<file path="src/rtl/ccu2_serial_addsub.sv">
// Digit-serial add/subtract, 2 bits (one CCU2 slice) per clock with a registered carry.
// DONE pulses WIDTH/2 cycles after accept; START is ignored while BUSY is high (no queuing).
module ccu2_serial_addsub #(
  parameter int WIDTH = 32
) (
  input  logic             CK,
  input  logic             CD,
  input  logic             START,
  input  logic             SUB,
  input  logic             CI,
  input  logic [WIDTH-1:0] A,
  input  logic [WIDTH-1:0] B,
  output logic             BUSY,
  output logic             DONE,
  output logic [WIDTH-1:0] S,
  output logic             CO,
  output logic             OVF
);

  localparam int SLICES = WIDTH / 2;
  localparam int KW     = (SLICES > 1) ? $clog2(SLICES) : 1;
  localparam logic [KW-1:0] K_LAST = KW'(SLICES - 1);

  generate
    if ((WIDTH % 2) != 0 || WIDTH < 4) begin : g_bad_width
      $error("ccu2_serial_addsub: WIDTH must be even and >= 4");
    end
  endgenerate

  typedef enum logic {IDLE, RUN} state_t;

  state_t           state, state_nxt;
  logic [WIDTH-1:0] a_q, b_q;
  logic [WIDTH-3:0] sum_sr;
  logic [WIDTH-1:0] sum_nxt;
  logic             carry_q;
  logic [KW-1:0]    k;
  logic             accept, last;
  logic             p0, p1, c1, c2, s0, s1;

  always_ff @(posedge CK or posedge CD) begin
    if (CD) state <= IDLE;
    else    state <= state_nxt;
  end

  always_comb begin
    state_nxt = state;
    accept    = 1'b0;
    last      = 1'b0;
    case (state)
      IDLE: if (START) begin
        accept    = 1'b1;
        state_nxt = RUN;
      end
      RUN: if (k == K_LAST) begin
        last      = 1'b1;
        state_nxt = IDLE;
      end
      default: state_nxt = IDLE;
    endcase
  end

  assign BUSY = (state == RUN);

  // One CCU2 pair: propagate passes the incoming carry, otherwise a generates/kills it.
  assign p0 = a_q[0] ^ b_q[0];
  assign c1 = p0 ? carry_q : a_q[0];
  assign s0 = p0 ^ carry_q;
  assign p1 = a_q[1] ^ b_q[1];
  assign c2 = p1 ? c1 : a_q[1];
  assign s1 = p1 ^ c1;

  // Result fills from the top; after the last slice the LSBs have shifted down into place.
  assign sum_nxt = {s1, s0, sum_sr};

  always_ff @(posedge CK or posedge CD) begin
    if (CD) begin
      a_q     <= '0;
      b_q     <= '0;
      sum_sr  <= '0;
      carry_q <= 1'b0;
      k       <= '0;
      S       <= '0;
      CO      <= 1'b0;
      OVF     <= 1'b0;
      DONE    <= 1'b0;
    end else begin
      DONE <= 1'b0;
      if (accept) begin
        a_q     <= A;
        b_q     <= B ^ {WIDTH{SUB}};
        carry_q <= CI;
        k       <= '0;
      end else if (state == RUN) begin
        a_q     <= {2'b00, a_q[WIDTH-1:2]};
        b_q     <= {2'b00, b_q[WIDTH-1:2]};
        sum_sr  <= sum_nxt[WIDTH-1:2];
        carry_q <= c2;
        k       <= k + KW'(1);
        if (last) begin
          S    <= sum_nxt;
          CO   <= c2;
          OVF  <= c1 ^ c2;
          DONE <= 1'b1;
        end
      end
    end
  end

endmodule

</file>
<file path="config.mk">
export PLATFORM = ihp-sg13g2
export DESIGN_NAME = ccu2_serial_addsub
export DESIGN_NICKNAME = d
export VERILOG_FILES = /design/src/rtl/ccu2_serial_addsub.sv
export SDC_FILE = /design/constraint.sdc
export NUM_CORES = 1
export LEC_CHECK = 0
export BUFFER_PORTS_ARGS = -buffer_cell sg13g2_buf_4
export CAP_MARGIN = 15
export CORE_MARGIN = 35
export CORE_UTILIZATION = 50
export DETAILED_ROUTE_END_ITERATION = 8
export GPL_TIMING_DRIVEN = 0
export MAX_ROUTING_LAYER = Metal4
export PLACE_DENSITY = 0.81
export SYNTH_ARGS = -nofsm -noshare
export SYNTH_HDL_FRONTEND = slang
export SYNTH_SLANG_ARGS = --single-unit
export TNS_END_PERCENT = 1
</file>
<file path="constraint.sdc">
create_clock -name CK -period 3 [get_ports CK]
set_clock_uncertainty 0.15 [all_clocks]
set_input_delay 0.3 -clock CK [delete_from_list [all_inputs] [get_ports CK]]
set_output_delay 0.3 -clock CK [all_outputs]
set_load 0.02 [all_outputs]
</file>
After elaboration in Yosys (flattened, before gate mapping)
Cells that the tools add are included.
{ "totals": {"output_inout_bits": 36, "wordCells": 42, "regBits": 135} }
{ "op_classes": {"add_sub_neg": 1, "reduce_logical": 3, "muxes": 19, "bitwise_logic": 8, "n_eq_ne": 1} }
{ "ops": {"columns": ["op", "n"], "rows": [
  ["32-bit two-way mux", 4],
  ["32-bit XOR", 1],
  ["1-bit two-way mux", 12],
  ["4-bit two-way mux", 2],
  ["1-bit XOR", 5],
  ["4-bit by 1-bit adder with 4-bit output (second input constant)", 1],
  ["4-bit equality test (second input constant)", 1],
  ["3-bit AND reduction", 1],
  ["1-bit inverter", 2],
  ["1-bit case mux with 2 select lines", 1],
  ["2-bit AND reduction", 1],
  ["2-bit nonzero test", 1]
]} }

Depth between registers and ports, before layout
Gate-level depths: netlist of run 1.
{ "logic_depth": {"word_depth": 6, "mapped_depth": 7} }

Least setup slack after synthesis of run 1
Ideal clock, no wire load.
{ "synth_path": {"kind": "register to register", "startpoint": "reg state (netlist: BUSY)", "endpoint": "reg S[10]", "t_arrival_ns": 0.797, "required_time_ns": 2.728, "n_path_buf": 3, "path_stages_with_launch": 7, "setup_slack_ns": 1.931, "cell_sequence": "dfrbpq_1 > buf_1 > nand2_1 > nor2_2 > buf_8 > buf_16 > mux2_1"} }
{ "synth_via": {"elab_chain_cells": 3} }
{ "synth_lines": {"columns": ["item", "line", "source"], "rows": [
  ["from (decl)", "32", "state_t state, state_nxt;"],
  ["from (signal assigned)", "43", "else state <= state_nxt;"],
  ["1-bit two-way mux", "50", "case (state)"],
  ["1-bit inverter (no line)", null, null],
  ["3-bit AND reduction (no line) (*)", null, null],
  ["to (signal assigned)", "101", "S <= sum_nxt;"],
  ["to (decl)", "15", "output logic [WIDTH-1:0] S,"]
]} }
Every way passes the cells marked *; elsewhere a longest branch is shown, timed or not.
A chain may end at the register's enable or synchronous reset.

Final worst setup path of run 1
{ "layout_path": {"startpoint": "reg k[0]", "endpoint": "reg S[19]"} }
{ "layout_via": {"elab_chain_cells": 4} }
{ "layout_lines": {"columns": ["item", "line", "source"], "rows": [
  ["from (decl)", "37", "logic [KW-1:0] k;"],
  ["from (signal assigned)", "99", "k <= k + KW'(1);"],
  ["4-bit equality test", "55", "RUN: if (k == K_LAST) begin"],
  ["1-bit two-way mux", "55", null],
  ["1-bit two-way mux", "50", null],
  ["3-bit AND reduction (no line)", null, null]
]} }
Every way passes these cells.

==> results of run 1 <==
## where the power goes
part           total, W  internal, W  switching, W
combinational   0.00160     0.000864      0.000740
clock           0.00224      0.00159      0.000657
sequential      0.00378      0.00347      0.000317
## flip-flops by register name, indices dropped and copies added, names as in the netlist
signal / flops
BUSY: 1
CO: 1
DONE: 1
OVF: 1
S: 32
a_q: 32
b_q: 32
carry_q: 1
k: 4
sum_sr: 30
## routing by layer
layer | GRT usage | vias to the layer above | wire, µm
Metal5 | - | - | 0
Metal4 | 0.000624 | 0 | 730
Metal2 | 0.183 | 2342 | 14100
Metal1 | - | 2484 | -
Metal3 | 0.103 | 126 | 10800
## through the flow
step | setup slack [ns] | util | TNS (ns)
finish | 1.13 | 0.698 | 0
CTS | 1.12 | 0.698 | 0
floorplan | 0.0363 | - | 0
detailed placement | 1.15 | 0.611 | 0
global route | 1.07 | 0.698 | 0
global placement | -0.747 | 0.590 | -98.33
## tightest hold or removal path: stages
cell,delay (ns)
buf_4,0.06
a21oi_1,0.07
o21ai_1,0.06
## final cells by class
type,instances,area share
multi-input combinational,384,0.273
clock inverter,7,0.00254
sequential,135,0.440
clock buffer,49,0.100
inverter,3,0.00109
buffer,42,0.0329
timing repair buffer,184,0.150
## final timing paths
check | to | slack, ns | from
setup / recovery | S[19] | 1.13 | k[0]
hold / removal | a_q[12] | 0.02 | A[12]
setup reg to reg | S[19] | 1.13 | k[0]
hold reg to reg | a_q[16] | 0.14 | a_q[18]
max in group asynchronous | b_q[26] | 1.87 | CD
min in group asynchronous | a_q[17] | 0.20 | CD
## cells in the mapped netlist, drive strengths merged (3+ instances only)
master	count
nand2b	6
nor2b	30
buf	42
a21oi	36
dfrbpq	135
xnor2	38
mux2	64
inv	3
nor2	9
o21ai	97
nand2	99
## logic make-up after synthesis
family                 synth area share
XOR/XNOR                         0.0505
multiplexers                      0.104
AND/OR/NAND/NOR                   0.102
flip-flops                        0.589
AO/OA/AOI/OAI                     0.109
buffers and inverters            0.0454
==> reports/metrics.cfg, run 1 <==
[outcome]
status = finished with violations
violations = fanout limit

[setup_path]
crit_path_end_kind = flop
cpLargestDelayFamily = buffers and inverters
cp.arrival_ns = 1.97
critPathSlowestCell = buf_1
crit_chain = nand3_1, nor2_2, buf_8, buf_1, buf_16, buf_1, mux2_1
critPathLaunchType = flop
r2r_cells = 7
cp_max_fo = 8
path_class = reg -> reg
slowest_delay_ns = 0.32
required_ns = 3.10
cp.depth = 7
worst-path-buf-inv = 4
cpMostUsedCell = buf_1

[routing]
drc = 0
first_pass_iters = 4
routed_wl_um = 25600
ant_nets = 0
via_count = 4952
routedWlPerCell_um = 31.8
viasPerCell = 6.16
drtIter0Drc = 396

[clock_network]
cts_tree = built
cts.sinks = 135
cts_root_buffer = buf_8
cts.clk_slew.worst_paths_ns = 0.02
post-cts-setup-buffers = 0
cts-buffers-inserted = 49
ctsResizeCount = 0
cts-htree-levels = 5
clk_latency_ns = 0.37
cts_buffer_depth = 3
cts_hold_buf = 20

[synth]
synth_ff_type = dfrbpq_1
syn_avg_cell_area_um2 = 19.9
netlist-cell-type-count = 22
synth_area_leaders = dfrbpq_1 (59%), mux2_1 (9.4%), o21ai_1 (7.8%)
yosys_register_bits = 135
yosys_warnings = 1
yosys.area.top_type = dfrbpq_1
synth_area_mm2 = 0.0112
netlist_instances = 564
syn_nets = 633
synth_seq_area_share = 0.589
yosysTopAreaCellShare = 0.589

[final_layout]
layout-drive-gt1-share = 0.226
multi_input_area_mm2 = 0.00410
nNetsFinal = 868
fill_cells = 899
area_growth_pct = 33.9
final_area_mm2 = 0.0150
n_antenna_cell = 0
fin_cells = 804
final_common_cell = dfrbpq_1
seq_area_mm2 = 0.00661
mostFrequentLayoutCells = dfrbpq_1 (135), buf_4 (106), nand2_1 (99)

[hold_path]
hp-class = in -> reg
hold_depth = 3

[floorplan]
core-area_mm2 = 0.0215
io_pins = 105
initial_core_util = 0.522
tap_cells = 0
rows = 38
die_y_um = 220
dieArea_mm2 = 0.0483
fp.dieW_um = 220

[pwr]
p_leak_nw = 553
power_density_mw_per_mm2 = 508
vdd_drop_max_mv = 8.28
finalPower_w = 0.00763

[placement]
numPlacedInstances = 727
gp_congestion = 0.658
io_buffers = 102
placed_area_mm2 = 0.0131
hpwlAfterDp_um = 18600

[global_routing]
antenna_found_initial = 0
grt_usage = 0.0962
grt_overflow = 0
grt_pass1_wl_um = 38300
grt_max_degree = 17
grt_pass1_vias = 5090

[sta]
worstMarginPinSlew_ns = 0.395
drv_slew = 0
finalSetupViolations = 0
whs_ns = 0.0164
final_hold_viol_count = 0
post-route-period-util = 0.623
min_period_ns = 1.87
rsz0062_at_grt = false
slew_headroom = 0.842
fmax_ghz = 0.535
drv_fanout = 1

[flow_run]
cap_violations = 0

No activity file was read; power rests on OpenSTA's default activity.
==> run 2: changes to the inputs <==
==> constraint.sdc (replaced) <==
create_clock -name CK -period 1.6 [get_ports CK]
set_clock_uncertainty 0.15 [all_clocks]
set_input_delay 0.16 -clock CK [delete_from_list [all_inputs] [get_ports CK]]
set_output_delay 0.16 -clock CK [all_outputs]
set_load 0.02 [all_outputs]
==> run 2 against run 1 <==
The run still ends with fanout limit unresolved. Sequential cell count did not move. Hold slack gained 0.016 ns. Die area unchanged. Critical endpoint is now S[16]. Largest cell class unchanged.
==> reports/metrics.cfg, run 2 (synthesis results as in run 1) <==
[setup_path]
crit_chain = nand3_1, nor2_2, buf_8, buf_4, buf_16, buf_2, mux2_1
cp_max_fo = 8  ; unchanged
critPathSlowestCell = dfrbpq_1
critPathLaunchType = flop
required_ns = 1.69  ; -1.41 ns
cpLargestDelayFamily = buffers and inverters
path_class = reg -> reg
cp.arrival_ns = 1.62  ; -0.35 ns
slowest_delay_ns = 0.24  ; -0.08 ns
worst-path-buf-inv = 4  ; unchanged
crit_path_end_kind = flop

[final_layout]
n_antenna_cell = 0  ; unchanged
mostFrequentLayoutCells = dfrbpq_1 (135), buf_4 (107), nand2_1 (99)
seq_area_mm2 = 0.00661  ; unchanged
final_area_mm2 = 0.0158  ; +5.1%
nNetsFinal = 914  ; +5.3%
top_regs = S x32, a_q x32, b_q x32
final_common_cell = dfrbpq_1
layout-drive-gt1-share = 0.220  ; -0.00637
fill_cells = 823  ; -8.5%
area_growth_pct = 40.6
multi_input_area_mm2 = 0.00410  ; unchanged

[placement]
hpwlAfterDp_um = 18400  ; -0.98%
io_buffers = 102  ; unchanged
gp_congestion = 0.646  ; -1.7%
placed_area_mm2 = 0.0131  ; about the same

[sta]
drv_slew = 0  ; unchanged
post-route-period-util = 0.954  ; +0.331
fmax_ghz = 0.655  ; +22%
rsz0062_at_grt = false
min_period_ns = 1.53  ; -0.342 ns
worstMarginPinSlew_ns = 0.269  ; -0.126 ns
drv_fanout = 1  ; unchanged
final_hold_viol_count = 0  ; unchanged
finalSetupViolations = 0  ; unchanged
slew_headroom = 0.893  ; +0.0504

[outcome]
violations = fanout limit
status = finished with violations

[floorplan]
io_pins = 105  ; unchanged
core-area_mm2 = 0.0215  ; unchanged
tap_cells = 0  ; unchanged
dieArea_mm2 = 0.0483  ; unchanged
initial_core_util = 0.522  ; unchanged
fp.dieW_um = 220  ; unchanged
die_y_um = 220  ; unchanged
rows = 38  ; unchanged

[clock_network]
cts-htree-levels = 5  ; unchanged
clk_latency_ns = 0.37  ; about the same
cts_root_buffer = buf_8
cts_tree = built
cts-buffers-inserted = 49  ; unchanged
cts_buffer_depth = 3  ; unchanged
cts.clk_slew.worst_paths_ns = 0.03  ; about the same
cts.sinks = 135  ; unchanged

[pwr]
power.share.sequential = 0.493  ; -0.003
combPwrFrac = 0.214  ; +0.004
power_density_mw_per_mm2 = 909  ; +79%
p_int_w = 0.0112  ; +89%
p_leak_nw = 526  ; -4.9%
vdd_drop_max_mv = 7.78  ; -6.0%
swShare = 0.222  ; -0.00223
finalPower_w = 0.0143  ; +88%
clockPowerShare = 0.293  ; about the same
switching_power_w = 0.00319  ; +86%

[routing]
routed_wl_um = 25800  ; +0.66%
routedWlPerCell_um = 30.3  ; -4.8%
first_pass_iters = 4  ; unchanged
drtIter0Drc = 323  ; -18%
viasPerCell = 6.02  ; -2.3%
drc = 0  ; unchanged
via_count = 5113  ; +3.3%
ant_nets = 0  ; unchanged

[global_routing]
grt_max_degree = 17  ; unchanged
antenna_found_initial = 0  ; unchanged
grt_overflow = 0  ; unchanged
grt_pass1_wl_um = 39400  ; +3.0%
grt_pass1_vias = 5331  ; +4.7%
grt_usage = 0.0984  ; +0.00222

[flow_run]
cap_violations = 0  ; unchanged

[hold_path]
hp-class = in -> async

run 2: power groups by stage:
stage	combinational, W	sequential, W	clock [W]
after floorplan	0.00168	0.00711	0
after global placement	0.00274	0.00704	0
after detailed placement	0.00295	0.00709	0
after CTS	0.00309	0.00707	0.00422
after global routing	0.00334	0.00719	0.00439
final	0.00307	0.00707	0.00420
run 2: what timing repair did:
action                                  CTS  global route
gates resized for setup                   5             0
hold buffers                             65             0
setup buffers                             0             2
endpoints found under the setup margin   24             7
hold endpoints to repair                 65             0
pin swaps                                 1             1
run 2: routing by layer:
layer	GRT usage	routed length, µm	up-vias
Metal5	-	0	-
Metal4	0.00365	693	0
Metal3	0.106	11000	107
Metal2	0.183	14000	2429
Metal1	-	-	2577
run 2: worst paths after layout:
kind                          from      end  slack [ns]  cells after the start
max                           k[0]    S[16]        0.07                      7
min                             CD  a_q[17]        0.03                      3
max reg2reg                   k[0]    S[16]        0.07                      7
min reg2reg                a_q[21]  a_q[19]        0.13                      2
max in group asynchronous       CD     S[2]        0.38                      7
min in group CK              START     BUSY        0.05                      4
run 2: worst min-delay path, delay by kind of cell:
kind     cells  cell delay [ns]
buf+inv      3             0.24
run 2: final cells by class:
cell class | count | share of cell area
Multi-Input combinational cell | 384 | 0.260
Buffer | 42 | 0.0313
Clock buffer | 49 | 0.0953
Clock inverter | 7 | 0.00241
Sequential cell | 135 | 0.419
Timing Repair Buffer | 230 | 0.191
Inverter | 3 | 0.00138
run 2: stage by stage:
| stage | hold slack, ns | TNS, ns | cells | setup WS (ns) | utilization |
|---|---|---|---|---|---|
| 2_1_floorplan | 0.116 | 0 | 564 | 0.495 | - |
| 3_5_place_dp | 0.125 | -5.25 | 726 | -0.245 | 0.611 |
| 6_report | 0.0324 | 0 | 850 | 0.0730 | 0.734 |
| 5_1_grt | 0.0366 | 0 | 850 | 0.0230 | 0.734 |
| 4_1_cts | 0.0207 | 0 | 847 | 0.0673 | 0.733 |
| 3_3_place_gp | 0.121 | 0 | 666 | 0.194 | 0.591 |
==> run 3: changes to the inputs <==
==> constraint.sdc (replaced) <==
create_clock -name CK -period 1.4 [get_ports CK]
set_clock_uncertainty 0.15 [all_clocks]
set_input_delay 0.14 -clock CK [delete_from_list [all_inputs] [get_ports CK]]
set_output_delay 0.14 -clock CK [all_outputs]
set_load 0.02 [all_outputs]
==> run 3 against run 2 <==
The run still ends with fanout limit unresolved. Setup slack better by 0.0055 ns. Global-route usage about the same. Critical path type unchanged. Design area grew 0.16%. Non-clock buffer count down 1. Sequential cell count unchanged.
==> reports/metrics.cfg, run 3 (synthesis results as in run 1) <==
[placement]
hpwlAfterDp_um = 18400  ; unchanged
gp_congestion = 0.646  ; unchanged
io_buffers = 102  ; unchanged
placed_area_mm2 = 0.0131  ; unchanged

[setup_path]
cp.arrival_ns = 1.41  ; -0.21 ns
required_ns = 1.49  ; -0.20 ns
cp_max_fo = 8  ; unchanged
crit_path_end_kind = flop
critPathLaunchType = flop
path_class = reg -> reg

[final_layout]
nNetsFinal = 913  ; -0.11%
area_growth_pct = 40.9
mostFrequentLayoutCells = dfrbpq_1 (134), buf_4 (109), nand2_1 (99)
n_antenna_cell = 0  ; unchanged
final_area_mm2 = 0.0158  ; +0.16%
layout-drive-gt1-share = 0.225  ; +0.00497
top_regs = S x32, a_q x32, b_q x32
final_common_cell = dfrbpq_1

[outcome]
status = finished with violations
violations = fanout limit

[routing]
ant_nets = 0  ; unchanged
drc = 0  ; unchanged
dr_wl_metal4_um = 836  ; +21%
via_count = 5074  ; -0.76%
drtIter0Drc = 268  ; -17%
routed_wl_um = 25600  ; -0.48%
first_pass_iters = 4  ; unchanged
routedWlPerCell_um = 30.2  ; -0.36%
metal2_length_um = 13800  ; -1.5%
viasPerCell = 5.98  ; -0.65%
wl_metal3_um = 11000  ; -0.55%

[pwr]
power_density_mw_per_mm2 = 1040  ; +14%
vdd_drop_max_mv = 6.75  ; -13%
finalPower_w = 0.0164  ; +14%
p_leak_nw = 526  ; about the same

[sta]
tns_ns = 0  ; unchanged
min_period_ns = 1.32  ; -0.206 ns
worstMarginPinSlew_ns = 0.267  ; -0.00212 ns
drv_slew = 0  ; unchanged
drv_fanout = 1  ; unchanged
post-route-period-util = 0.944  ; -0.0105
finalSetupViolations = 0  ; unchanged
slew_headroom = 0.894  ; about the same
final_hold_viol_count = 0  ; unchanged
rsz0062_at_grt = false
fmax_ghz = 0.757  ; +16%

[floorplan]
dieArea_mm2 = 0.0483  ; unchanged
core-area_mm2 = 0.0215  ; unchanged
fp.dieW_um = 220  ; unchanged
io_pins = 105  ; unchanged
initial_core_util = 0.522  ; unchanged
tap_cells = 0  ; unchanged
rows = 38  ; unchanged
die_y_um = 220  ; unchanged

[global_routing]
grt_usage = 0.0982  ; -0.000191
grt_pass1_wl_um = 39400  ; -0.15%
grt_pass1_vias = 5343  ; +0.23%
antenna_found_initial = 0  ; unchanged
grt_overflow = 0  ; unchanged
grt_max_degree = 17  ; unchanged

[clock_network]
cts_root_buffer = buf_8
cts-buffers-inserted = 49  ; unchanged
cts.clk_slew.worst_paths_ns = 0.03  ; about the same
cts.sinks = 135  ; unchanged
cts-htree-levels = 5  ; unchanged
clk_latency_ns = 0.37  ; about the same
cts_tree = built
cts_buffer_depth = 3  ; unchanged

[hold_path]
hp-class = in -> async

[flow_run]
cap_violations = 0  ; unchanged

run 3: changes by cell type in the layout (fill, tap and decap cells not counted):
cell	before	now
dfrbpq_1	135	134
buf_1	77	73
buf_8	34	35
dfrbpq_2	0	1
buf_4	107	109
run 3: layout make-up:
class                   count  area (µm²)
multi-input cells         384        4100
repair buffers            229        3040
clock inverters             7        38.1
plain buffers              42         494
flip-flops and latches    135        6620
clock buffers              49        1500
inverters                   3        21.8
fillers                   818        5710
run 3: critical path, cell delays in order, from the launching register on:
cell and delay [ns]:
dfrbpq_1 0.23, nand3_1 0.16, nor2_2 0.11, buf_8 0.09
buf_8 0.09, buf_16 0.08, buf_4 0.12, mux2_1 0.17
run 3: routing by layer:
layer | track usage | share of wire
Metal4 | 0.00365 | 0.033
Metal5 | - | 0
Metal3 | 0.106 | 0.43
Metal2 | 0.183 | 0.54
run 3: report_power, final:
part	internal, W	switching [W]
combinational	0.00194	0.00158
clock	0.00340	0.00140
sequential	0.00743	0.000641
run 3: final timing paths:
check	from	endpoint	slack, ns	depth (start not counted)
setup reg to reg	k[1]	S[21]	0.08	7
hold / removal	CD	a_q[17]	0.001	3
setup / recovery	k[1]	S[21]	0.08	7
min in group CK	SUB	b_q[28]	0.01	5
hold reg to reg	a_q[21]	a_q[19]	0.13	2
max in group asynchronous	CD	S[2]	0.20	7
run 3: per-stage QoR:
| step | hold WS [ns] | util | instances | worst slack, ns |
|---|---|---|---|---|
| 2_1_floorplan | 0.0958 | - | 564 | 0.315 |
| 3_3_place_gp | 0.121 | 0.591 | 666 | 0.0138 |
| 3_5_place_dp | 0.125 | 0.611 | 726 | -0.445 |
| 4_1_cts | 0.000718 | 0.734 | 848 | 0.0147 |
| 5_1_grt | 0.0166 | 0.735 | 849 | 0.000360 |
| 6_report | 0.00138 | 0.735 | 849 | 0.0785 |
run 3: repair_timing:
action / CTS / global route
resized for setup: 10 / 3
setup endpoints to repair: 42 / 54
hold endpoints to repair: 65 / 0
hold buffers: 65 / 0
setup buffers: 1 / 0
pin swaps: 1 / 0
